File: src/rtl/pcie_arb_pkg.sv
// Shared types and helpers for the PCIe RQ arbiter.
// The beat struct is declared in the top module because its widths follow the module parameters.
package pcie_arb_pkg;

  typedef enum logic [0:0] {
    IDLE = 1'b0,
    PKT  = 1'b1
  } arb_state_t;

  function automatic int ch_width(input int num_ch);
    return (num_ch > 1) ? $clog2(num_ch) : 1;
  endfunction

endpackage

File: src/rtl/pcie_axis_skid.sv
// Two-entry registered FIFO carrying whole AXI-stream beats.
// Output is driven straight from the head register, so it holds steady under backpressure.
module pcie_axis_skid #(
  parameter type beat_t = logic
) (
  input  logic  clk,
  input  logic  rst_n,
  input  logic  in_valid,
  output logic  in_ready,
  input  beat_t in_beat,
  output logic  out_valid,
  input  logic  out_ready,
  output beat_t out_beat
);

  logic [1:0] count;
  beat_t      head;
  beat_t      tail;
  logic       push;
  logic       pop;

  assign in_ready  = (count < 2'd2);
  assign out_valid = (count != 2'd0);
  assign out_beat  = head;
  assign push      = in_valid & in_ready;
  assign pop       = out_valid & out_ready;

  // NOTE: state registers use non-blocking assignments so every flop samples pre-edge values.
  always_ff @(posedge clk or negedge rst_n) begin
    if (!rst_n) begin
      count <= 2'd0;
      // NOTE: the entries are reset because the head drives the outputs, which must read 0 out of reset.
      head  <= '0;
      tail  <= '0;
    end else begin
      case ({push, pop})
        2'b10:   count <= count + 2'd1;
        2'b01:   count <= count - 2'd1;
        default: count <= count;
      endcase

      // A full buffer never pushes, so a pop there only shifts tail into head.
      if (pop) begin
        if (count == 2'd2) begin
          head <= tail;
        end else if (push) begin
          head <= in_beat;
        end
      end else if (push) begin
        if (count == 2'd0) begin
          head <= in_beat;
        end else begin
          tail <= in_beat;
        end
      end
    end
  end

endmodule

File: src/rtl/pcie_rq_arbiter.sv
// Packet-atomic round-robin N-to-1 arbiter feeding the PCIe core RQ AXI-stream port.
// Optional macro PCIE_RQ_ARB_PRIO_EN gives channel 0 strict priority at arbitration time.
module pcie_rq_arbiter
  import pcie_arb_pkg::*;
#(
  parameter  int PCIE_DATA_WIDTH = 64,
  parameter  int PCIE_KEEP_WIDTH = PCIE_DATA_WIDTH / 32,
  parameter  int PCIE_USER_WIDTH = 85,
  parameter  int NUM_CH          = 4,
  localparam int CH_W            = ch_width(NUM_CH)
) (
  input  logic                                 pcie_clk_in,
  input  logic                                 pcie_reset_n_in,
  input  logic [NUM_CH*PCIE_DATA_WIDTH-1:0]    in_tdata,
  input  logic [NUM_CH*PCIE_USER_WIDTH-1:0]    in_tuser,
  input  logic [NUM_CH*PCIE_KEEP_WIDTH-1:0]    in_tkeep,
  input  logic [NUM_CH-1:0]                    in_tlast,
  input  logic [NUM_CH-1:0]                    in_tvalid,
  output logic [NUM_CH-1:0]                    in_tready,
  output logic [PCIE_DATA_WIDTH-1:0]           s_axis_rq_tdata,
  output logic [PCIE_USER_WIDTH-1:0]           s_axis_rq_tuser,
  output logic [PCIE_KEEP_WIDTH-1:0]           s_axis_rq_tkeep,
  output logic                                 s_axis_rq_tlast,
  output logic                                 s_axis_rq_tvalid,
  input  logic                                 s_axis_rq_tready,
  output logic [CH_W-1:0]                      grant_ch,
  output logic                                 busy
);

  typedef struct packed {
    logic [PCIE_DATA_WIDTH-1:0] data;
    logic [PCIE_USER_WIDTH-1:0] user;
    logic [PCIE_KEEP_WIDTH-1:0] keep;
    logic                       last;
  } beat_t;

  arb_state_t      state;
  arb_state_t      state_nxt;
  logic [CH_W-1:0] last_grant;
  logic [CH_W-1:0] winner;
  logic [CH_W-1:0] cand;
  logic [NUM_CH-1:0] rr_req;
  logic            prio_hit;
  logic            rr_update;
  logic            found;
  logic            any_valid;
  logic            buf_ready;
  logic            push;
  beat_t           in_beat;
  beat_t           out_beat;

`ifdef PCIE_RQ_ARB_PRIO_EN
  // Channel 0 sits outside the rotation so it never disturbs fairness among the others.
  assign rr_req    = {in_tvalid[NUM_CH-1:1], 1'b0};
  assign prio_hit  = in_tvalid[0];
  assign rr_update = (grant_ch != '0);
`else
  assign rr_req    = in_tvalid;
  assign prio_hit  = 1'b0;
  assign rr_update = 1'b1;
`endif

  assign any_valid = |in_tvalid;

  // NOTE: every combinational output gets a default first so no path can infer a latch.
  always_comb begin
    winner = '0;
    cand   = '0;
    found  = prio_hit;
    for (int i = 1; i <= NUM_CH; i++) begin
      cand = CH_W'((int'(last_grant) + i) % NUM_CH);
      if (!found && rr_req[cand]) begin
        winner = cand;
        found  = 1'b1;
      end
    end
  end

  assign in_beat.data = in_tdata[grant_ch*PCIE_DATA_WIDTH +: PCIE_DATA_WIDTH];
  assign in_beat.user = in_tuser[grant_ch*PCIE_USER_WIDTH +: PCIE_USER_WIDTH];
  assign in_beat.keep = in_tkeep[grant_ch*PCIE_KEEP_WIDTH +: PCIE_KEEP_WIDTH];
  assign in_beat.last = in_tlast[grant_ch];
  assign push         = in_tvalid[grant_ch] & in_tready[grant_ch];

  always_ff @(posedge pcie_clk_in or negedge pcie_reset_n_in) begin
    if (!pcie_reset_n_in) begin
      state      <= IDLE;
      grant_ch   <= '0;
      last_grant <= CH_W'(NUM_CH - 1);
    end else begin
      state <= state_nxt;
      if (state == IDLE && any_valid) begin
        grant_ch <= winner;
      end
      if (push && in_beat.last && rr_update) begin
        last_grant <= grant_ch;
      end
    end
  end

  always_comb begin
    state_nxt = state;
    case (state)
      IDLE:    if (any_valid) state_nxt = PKT;
      PKT:     if (push && in_beat.last) state_nxt = IDLE;
      default: state_nxt = IDLE;
    endcase
  end

  // in_tready is built from registers only, keeping core backpressure off the upstream path.
  always_comb begin
    in_tready = '0;
    busy      = 1'b0;
    if (state == PKT) begin
      in_tready[grant_ch] = buf_ready;
      busy                = 1'b1;
    end
  end

  pcie_axis_skid #(
    .beat_t (beat_t)
  ) u_skid (
    .clk       (pcie_clk_in),
    .rst_n     (pcie_reset_n_in),
    .in_valid  (push),
    .in_ready  (buf_ready),
    .in_beat   (in_beat),
    .out_valid (s_axis_rq_tvalid),
    .out_ready (s_axis_rq_tready),
    .out_beat  (out_beat)
  );

  assign s_axis_rq_tdata = out_beat.data;
  assign s_axis_rq_tuser = out_beat.user;
  assign s_axis_rq_tkeep = out_beat.keep;
  assign s_axis_rq_tlast = out_beat.last;

endmodule

File: config.mk
export PLATFORM = ihp-sg13g2
export DESIGN_NAME = pcie_rq_arbiter
export DESIGN_NICKNAME = d
export VERILOG_FILES = /design/src/rtl/pcie_arb_pkg.sv /design/src/rtl/pcie_axis_skid.sv /design/src/rtl/pcie_rq_arbiter.sv
export SDC_FILE = /design/constraint.sdc
export NUM_CORES = 1
export LEC_CHECK = 0
export ABC_AREA = 1
export BUFFER_PORTS_ARGS = -buffer_cell sg13g2_buf_2
export CORE_MARGIN = 25
export CORE_UTILIZATION = 56
export CTS_CLUSTER_DIAMETER = 100
export CTS_CLUSTER_SIZE = 8
export DETAILED_ROUTE_END_ITERATION = 8
export GPL_TIMING_DRIVEN = 0
export PLACE_DENSITY = 0.88
export SLEW_MARGIN = 20
export SYNTH_ARGS = -nofsm -noshare
export SYNTH_HDL_FRONTEND = slang
export SYNTH_SLANG_ARGS = --single-unit
File: constraint.sdc
create_clock -name pcie_clk_in -period 2.4 [get_ports pcie_clk_in]
set_clock_uncertainty 0.15 [all_clocks]
set_input_delay 0.36 -clock pcie_clk_in [delete_from_list [all_inputs] [get_ports pcie_clk_in]]
set_output_delay 0.36 -clock pcie_clk_in [all_outputs]
set_load 0.02 [all_outputs]
==> summary.md, run 1 <==
| Metric | Value |
|---|---|
| Standard-cell rows | `65` |
| Worst slack, placed | `-0.6609 ns` |
| Share of cells above drive strength 1 | `28.12%` |
| Critical Path AT | `1.79 ns` |
| Worst-Skew Late Latency | `0.31 ns` |
| Final min period | `2.296 ns` |
| Xor/xnor share of the synthesized area | `0.1243%` |
| Min-Delay Path Depth | `2` |
| Max VDD drop | `14150 uV` |
| Largest net degree at the start of global routing | `11` |
| Initial antenna violation count | `0` |
| First-pass GRT wire length | `183.1 mm` |
| Metal3 wire len | `56.73 mm` |
| CP bufs+invs | `8` |
| Boundary pin count | `a little under 800` |
| CTS root buffer | `buf_8` |
| Crit path max-delay family | `buffers and inverters` |
| CTS Buf Count | `48` |
| Hold Crit Class | `in2reg` |
| Mean Syn Cell Area | `between 10 and 15 um^2` |
| Area delta synth->final | `30.94%` |
| Max Cap Viol | `0` |
| # DRC | `0` |
| Startpoint types | `flip-flop` |
| CP Max Fanout | `8` |
| Post-Syn Area | `around 35000 um^2` |
| Gpl congestion | `roughly 0.64` |
| WHS | `0.08683 ns` |
| Least-Margin Pin Slew | `0.4293 ns` |
| H-tree level count | `3` |
| Buffers on Ports | `a little under 800` |
| FF-to-FF path depth | `16` |
| Gate Count Post-Synth | `2739` |
| Max-slew violation count | `0` |
| Total global routing track utilization | `18.24%` |
| Num Clock Sinks | `311` |
| Routed WL per cell | `34.53 um` |
| Post-synthesis mux area share | `0%` |
| Max-fanout violation count | `0` |
| Simple-Gate Fraction of Synth Area | `30.53%` |
| Yosys reg bits | `311` |
| Routed WL | `131.1 mm` |
| Headroom to the max-slew limit | `82.88%` |
| Metal4 wire len | `10.68 mm` |
| Crit path largest cell delay | `0.19 ns` |
| Fmax | `0.4356 GHz` |
| Compound-gate portion of the synthesized area | `around 15%` |
| Critical path class | `reg2out` |
| Final setup viols | `0` |
| HPWL Detailed | `111.1 mm` |
| Crit. End Element | `output pin` |
| Tcrit/Tclk final | `95.65%` |
| CTS tree | `built` |
| Critical path depth | `10` |
| Final Util | `74.80%` |
| CTS Buffer Depth | `3` |
| Cell Area, Placed | `roughly 44000 um^2` |
| Routed Antenna Nets | `0` |
| Design area | `roughly 46000 um^2` |
| Global route total overflow | `0` |
| Setup Total Neg Slack | `0 ns` |
| Final hold vios | `0` |
| Leakage power | `1313 nW` |
| Clock transition at path regs | `0.03 ns` |
| Nets | `4413` |
| Pwr dens | `approximately 600 nW/um^2` |
| Tap Cells | `0` |
| Yosys warns | `1` |
| Worst path cell trace | `buf_8 > nor2_2 > buf_4 > buf_4 > buf_4 > buf_4 > buf_2 > buf_4 > nor2b_1 > buf_2` |
| Starting DRT DRC Count | `roughly 2.1k` |
| Mapped Nets | `3354` |
| Vias/cell | `6.253` |
| Number of global-route vias before repair | `22.47k` |
| Distinct cells, synth | `25` |
| Core Region | `61330 um^2` |
| Final Worst Setup Slack | `around 0.10 ns` |
| Metal2 Routed Length | `63.32 mm` |
| Diode count | `0` |
| Die width | `between 300 and 400 um` |
| DR vias | `roughly 24k` |
| Slowest cell on crit path | `dfrbpq_1` |
| Sequential element share of the synthesized area | `43.49%` |
| Die area | `90070 um^2` |
| Largest family of logic cells by synthesized area | `simple AND/OR/NAND/NOR gates` |
| Initial core utilization | `57.12%` |
| CP Data Required Time | `1.89 ns` |
| Die Height | `300.1 um` |
| Status | `finished, final reports clean` |
| Crit path top cell by count | `buf_4` |
| First drt pass iteration count | `6` |
cells by family after synthesis:
kind of cell | Yosys count
flip-flops | 311
buffers and inverters | 470
AO/OA/AOI/OAI | 567
XOR/XNOR | 3
AND/OR/NAND/NOR | 1388
cell usage after synthesis:
master / number / area share, %
nand3_1: 158 / 4.1
buf_4: 47 / 1.9
a22oi_1: 3 / 0.093
buf_1: 61 / 1.3
nand2b_1: 1 / 0.026
inv_1: 273 / 4.2
or2_1: 1 / 0.026
nor3_1: 3 / 0.078
a21o_1: 1 / 0.036
o21ai_1: 410 / 11
nand2_1: 809 / 17
buf_8: 11 / 0.74
dfrbpq_1: 311 / 43
xnor2_1: 2 / 0.083
nor2b_1: 1 / 0.026
a21oi_2: 1 / 0.041
buf_2: 66 / 1.7
nor2_2: 3 / 0.093
inv_2: 3 / 0.062
a21oi_1: 152 / 3.9
xor2_1: 1 / 0.041
buf_16: 9 / 1.2
and2_1: 1 / 0.026
nand2_2: 86 / 2.7
nor2_1: 325 / 6.7
sequential cells by signal, summed over array words and instances (netlist names):
register	flops
grant_ch	2
u_skid.out_beat	152
last_grant	2
u_skid.tail	152
u_skid.count	2
state	1
power breakdown:
part / internal (W) / switching [W]
Combinational: 0.00455 / 0.00828
Clock: 0.00269 / 0.00154
Sequential: 0.0104 / 0.000857
Total: 0.0176 / 0.0107
layout make-up:
cell class / instances / area (um^2)
Sequential cell: 311 / 15240
Clock inverter: 1 / 5.443
Fill cell: 2802 / 15460
Inverter: 276 / 1508
Buffer: 194 / 2397
Multi-Input combinational cell: 1958 / 15900
Clock buffer: 49 / 2027
Timing Repair Buffer: 1009 / 8800
routing by layer:
layer   global-route usage [%]  vias to the layer above  share of wire, %
Metal1                       -                    10980                 -
Metal2                   45.16                    11250                48
Metal3                   28.13                     1481                43
Metal4                   1.454                       36               8.1
Metal5                 0.06120                        -              0.31
layout by cell type, fill, tap and decap left out, types with 49 or more instances in the layout:
master and instances:
nand2_1 809, inv_1 274, buf_2 851, a21oi_1 152, buf_4 55, nor2_1 325
buf_1 277, buf_16 49, dfrbpq_1 311, nand3_1 158, o21ai_1 410, nand2_2 86
per-stage QoR:
stage / total power [W] / std cells
6_report: 0.02827 / 3798
3_5_place_dp: 0.02363 / 3747
2_1_floorplan: 0.01830 / 2739
3_3_place_gp: 0.02242 / 3513
5_1_grt: 0.02958 / 3798
4_1_cts: 0.02791 / 3797
final timing paths:
| path | endpoint | from | slack, ns |
|---|---|---|---|
| hold reg to reg | u_skid.out_beat[59] | u_skid.out_beat[59] | 0.13 |
| min in group asynchronous | u_skid.tail[87] | pcie_reset_n_in | 0.33 |
| max in group asynchronous | u_skid.out_beat[141] | pcie_reset_n_in | 0.83 |
| hold / removal | u_skid.count[1] | s_axis_rq_tready | 0.09 |
| setup / recovery | in_tready[0] | grant_ch[1] | 0.10 |
| setup reg to reg | u_skid.out_beat[133] | grant_ch[1] | 0.13 |
what timing repair did:
action / in CTS / in global routing
setup buffers: 0 / 0
gates resized for setup: 16 / 11
hold buffers: 0 / 0
setup endpoints to repair: 201 / 59
Note: power is estimated with default switching activity, not from simulation.
==> run 2: changes to the inputs <==
--- a/config.mk
+++ b/config.mk
@@ -8,7 +8,7 @@
 export ABC_AREA = 1
 export BUFFER_PORTS_ARGS = -buffer_cell sg13g2_buf_2
 export CORE_MARGIN = 25
-export CORE_UTILIZATION = 56
+export CORE_UTILIZATION = 55
 export CTS_CLUSTER_DIAMETER = 100
 export CTS_CLUSTER_SIZE = 8
 export DETAILED_ROUTE_END_ITERATION = 8
@@ -17,4 +17,5 @@
 export SLEW_MARGIN = 20
 export SYNTH_ARGS = -nofsm -noshare
 export SYNTH_HDL_FRONTEND = slang
+export SYNTH_HIERARCHICAL = 1
 export SYNTH_SLANG_ARGS = --single-unit
==> run 2 against run 1 <==
Against the previous run:
- critical path depth rose by 4
- first-iteration DRC count fell by 0.38%
- die area fell by 3.3%
- combinational power barely moved
- via count fell by 2.2%
- clock power barely moved
- fmax rose by 0.35%
- largest power group unchanged
- highest routed layer unchanged
==> summary.md, run 2 <==
| Metric | Value |
|---|---|
| Status | `finished, final reports clean (unchanged)` |
| Largest net degree at the start of global routing | `11 (unchanged)` |
| Setup bufs post-CTS | `0 (unchanged)` |
| CP Max Fanout | `8 (unchanged)` |
| Gate Count Post-Synth | `2438 (was 2739)` |
| Clock transition at path regs | `0.03 ns (about the same)` |
| Biggest area consumer among synthesized cells | `dfrbpq_1 (unchanged)` |
| Routed Antenna Nets | `0 (unchanged)` |
| Crit path largest cell delay | `0.33 ns (was 0.19 ns)` |
| Final Util | `74.56% (was 74.80%)` |
| Critical path class | `reg2reg (was reg2out)` |
| Fmax | `0.4371 GHz (was 0.4356 GHz)` |
| Hold Crit Class | `reg2reg (was in2reg)` |
| Synth Flop Type | `dfrbpq_1 (unchanged)` |
| Gpl congestion | `0.6787 (was 0.6426)` |
| DR vias | `23.24k (was 23.75k)` |
| CTS tree | `built (unchanged)` |
| Crit path top cell by count | `nand2_1 (was buf_4)` |
| Max-slew violation count | `0 (unchanged)` |
| Post-CTS Hold Fix Bufs | `0 (unchanged)` |
| CTS root buffer | `buf_8 (unchanged)` |
| Initial core utilization | `55.91% (was 57.12%)` |
| Core Region | `59110 um^2 (was 61330 um^2)` |
| Mapped Nets | `3053 (was 3354)` |
| Crit path max-delay family | `buffers and inverters (unchanged)` |
| Die Height | `295.1 um (was 300.1 um)` |
| Max Cap Viol | `0 (unchanged)` |
| Num Clock Sinks | `311 (unchanged)` |
| Most frequent cell after synthesis | `nand2_1 (unchanged)` |
| Commonest non-fill, non-tap cell in the layout | `buf_2 (unchanged)` |
| Tap Cells | `0 (unchanged)` |
| # DRC | `0 (unchanged)` |
| Least-Margin Pin Slew | `0.4353 ns (was 0.4293 ns)` |
| Sequential element share of the synthesized area | `46.12% (was 43.49%)` |
| Crit. End Element | `flip-flop (was output pin)` |
| Final hold vios | `0 (unchanged)` |
| Worst-Skew Late Latency | `0.31 ns (about the same)` |
| CP bufs+invs | `8 (unchanged)` |
| Distinct cells, synth | `25 (unchanged)` |
| Routed WL | `126.7 mm (was 131.1 mm)` |
| Max VDD drop | `22550 uV (was 14150 uV)` |
| CTS Buf Count | `48 (unchanged)` |
| Final Worst Setup Slack | `0.1124 ns (was 0.1044 ns)` |
| Boundary pin count | `775 (unchanged)` |
| Starting DRT DRC Count | `2113 (was 2121)` |
| Nets | `4133 (was 4413)` |
| Post-Syn Area | `33040 um^2 (was 35030 um^2)` |
| Post-synth top area share | `46.12% (was 43.49%)` |
| Global route total overflow | `0 (unchanged)` |
| Critical Path AT | `2.32 ns (was 1.79 ns)` |
| Top post-synthesis cells by count | `nand2_1, nand3_1, inv_1, dfrbpq_1, a22oi_1 (was nand2_1, o21ai_1, nor2_1, dfrbpq_1, inv_1)` |
| Max-fanout violation count | `0 (unchanged)` |
| Share of cells above drive strength 1 | `28.00% (was 28.12%)` |
| First-pass GRT wire length | `177.3 mm (was 183.1 mm)` |
| Yosys reg bits | `311 (unchanged)` |
| Die width | `295.1 um (was 300.1 um)` |
| Yosys warns | `4 (was 1)` |
| Startpoint types | `flip-flop (unchanged)` |
| Leakage power | `1286 nW (was 1313 nW)` |
| Worst path cell trace | `buf_8 > nand2_2 > inv_2 > buf_4 > buf_4 > buf_1 > buf_2 > buf_1 > a22oi_1 > nand2_1 > inv_1 > nand2_1 > nand3_1 > nand2_1 (was buf_8 > nor2_2 > buf_4 > buf_4 > buf_4 > buf_4 > buf_2 > buf_4 > nor2b_1 > buf_2)` |
| Slowest cell on crit path | `buf_1 (was dfrbpq_1)` |
| Total global routing track utilization | `18.16% (was 18.24%)` |
| Routed WL per cell | `36.03 um (was 34.53 um)` |
| Synth area leaders | `dfrbpq_1, nand2_1, nand3_1 (was dfrbpq_1, nand2_1, o21ai_1)` |
| Final setup viols | `0 (unchanged)` |
| Vias/cell | `6.605 (was 6.253)` |
| HPWL Detailed | `106.8 mm (was 111.1 mm)` |
| H-tree level count | `3 (unchanged)` |
| Final min period | `2.288 ns (was 2.296 ns)` |
| Diode count | `0 (unchanged)` |
| Buffers on Ports | `773 (was 774)` |
| Standard-cell rows | `64 (was 65)` |
| Most frequent cells in the layout | `buf_2, nand2_1, nand3_1, buf_1, inv_1 (was buf_2, nand2_1, o21ai_1, nor2_1, dfrbpq_1)` |
| Initial antenna violation count | `0 (unchanged)` |
| Area delta synth->final | `33.37% (was 30.94%)` |
| RSZ-0062 raised after global routing | `false` |
| Pwr dens | `633.5 nW/um^2 (was 616.4 nW/um^2)` |
| Worst slack, placed | `-0.5409 ns (was -0.6609 ns)` |
| Headroom to the max-slew limit | `82.64% (was 82.88%)` |
| First drt pass iteration count | `5 (was 6)` |
| Number of global-route vias before repair | `21.97k (was 22.47k)` |
| Tcrit/Tclk final | `95.32% (was 95.65%)` |
| CTS Buffer Depth | `3 (unchanged)` |
| CP Data Required Time | `2.44 ns (was 1.89 ns)` |
| Mean Syn Cell Area | `13.55 um^2 (was 12.79 um^2)` |
| Die area | `87090 um^2 (was 90070 um^2)` |
run 2: changes by cell type in the layout (fill, tap and decap cells not counted), moves of 43 or more:
cell | before | now
a21oi_1 | 152 | 1
a22oi_1 | 3 | 306
buf_1 | 277 | 324
inv_1 | 274 | 317
nand2_1 | 809 | 645
nand2_2 | 86 | 11
nand3_1 | 158 | 457
nor2_1 | 325 | 6
o21ai_1 | 410 | 156
run 2: area by class of cell:
cell class,count,area [um^2]
timing repair buffer,1030,8994
inverter,321,1771
fill,2616,15030
multi-input combinational,1600,13940
clock inverter,1,5.443
sequential,311,15240
buffer,206,2096
clock buffer,49,2027
run 2: timing repair:
action	4_1_cts	5_1_grt
endpoints found under the setup margin	271	163
cloned	0	0
gates resized for setup	17	16
pin swaps	3	6
run 2: worst min-delay path: stages, from the launching register on:
cell and delay (ns):
dfrbpq_1 0.17, nand2_1 0.04, o21ai_1 0.04
run 2: per-stage QoR:
stage               power (W)  TNS (ns)  instance area, um^2  std cells  hold slack, ns
finish                0.02792         0                44070       3518          0.1388
global route          0.02923         0                44070       3518          0.1514
CTS                   0.02750         0                43980       3516          0.1391
detailed placement    0.02316    -46.00                41910       3466          0.1304
global placement      0.02206   -610.76                40060       3211          0.1273
floorplan             0.01805         0                33040       2438          0.1176
run 2: final timing paths:
kind	from	end	slack, ns	cells past startpoint
setup / recovery	grant_ch[0]	u_skid/out_beat[105]	0.11	14
hold / removal	u_skid/tail[125]	u_skid/tail[125]	0.14	2
setup reg to reg	grant_ch[0]	u_skid/out_beat[105]	0.11	14
hold reg to reg	u_skid/tail[125]	u_skid/tail[125]	0.14	2
max in group asynchronous	pcie_reset_n_in	u_skid/tail[37]	0.60	6
min in group asynchronous	pcie_reset_n_in	u_skid/out_beat[82]	0.53	3
run 2: logic make-up after synthesis:
| logic type | count (synthesis) | share of synthesized area, % |
|---|---|---|
| and+or+nand+nor | 1133 | 27.64 |
| buffers and inverters | 527 | 11.71 |
| AOI/OAI and AO/OA | 465 | 14.44 |
| DFF | 311 | 46.12 |
| xor gates and xnor gates | 2 | 0.08788 |
run 2: report_power, final:
part / total [W] / internal [W] / switching, W
clock: 0.00422 / 0.00269 / 0.00153
combinational: 0.0126 / 0.00441 / 0.00815
sequential: 0.0111 / 0.0104 / 0.000791
run 2: layer usage:
layer   global-route usage (%)  up-vias  wire length (um)
Metal5                       0        -               235
Metal2                   44.33    10990             58680
Metal3                   28.34     1635             55540
Metal1                       -    10580                 -
Metal4                   1.816       36             12290
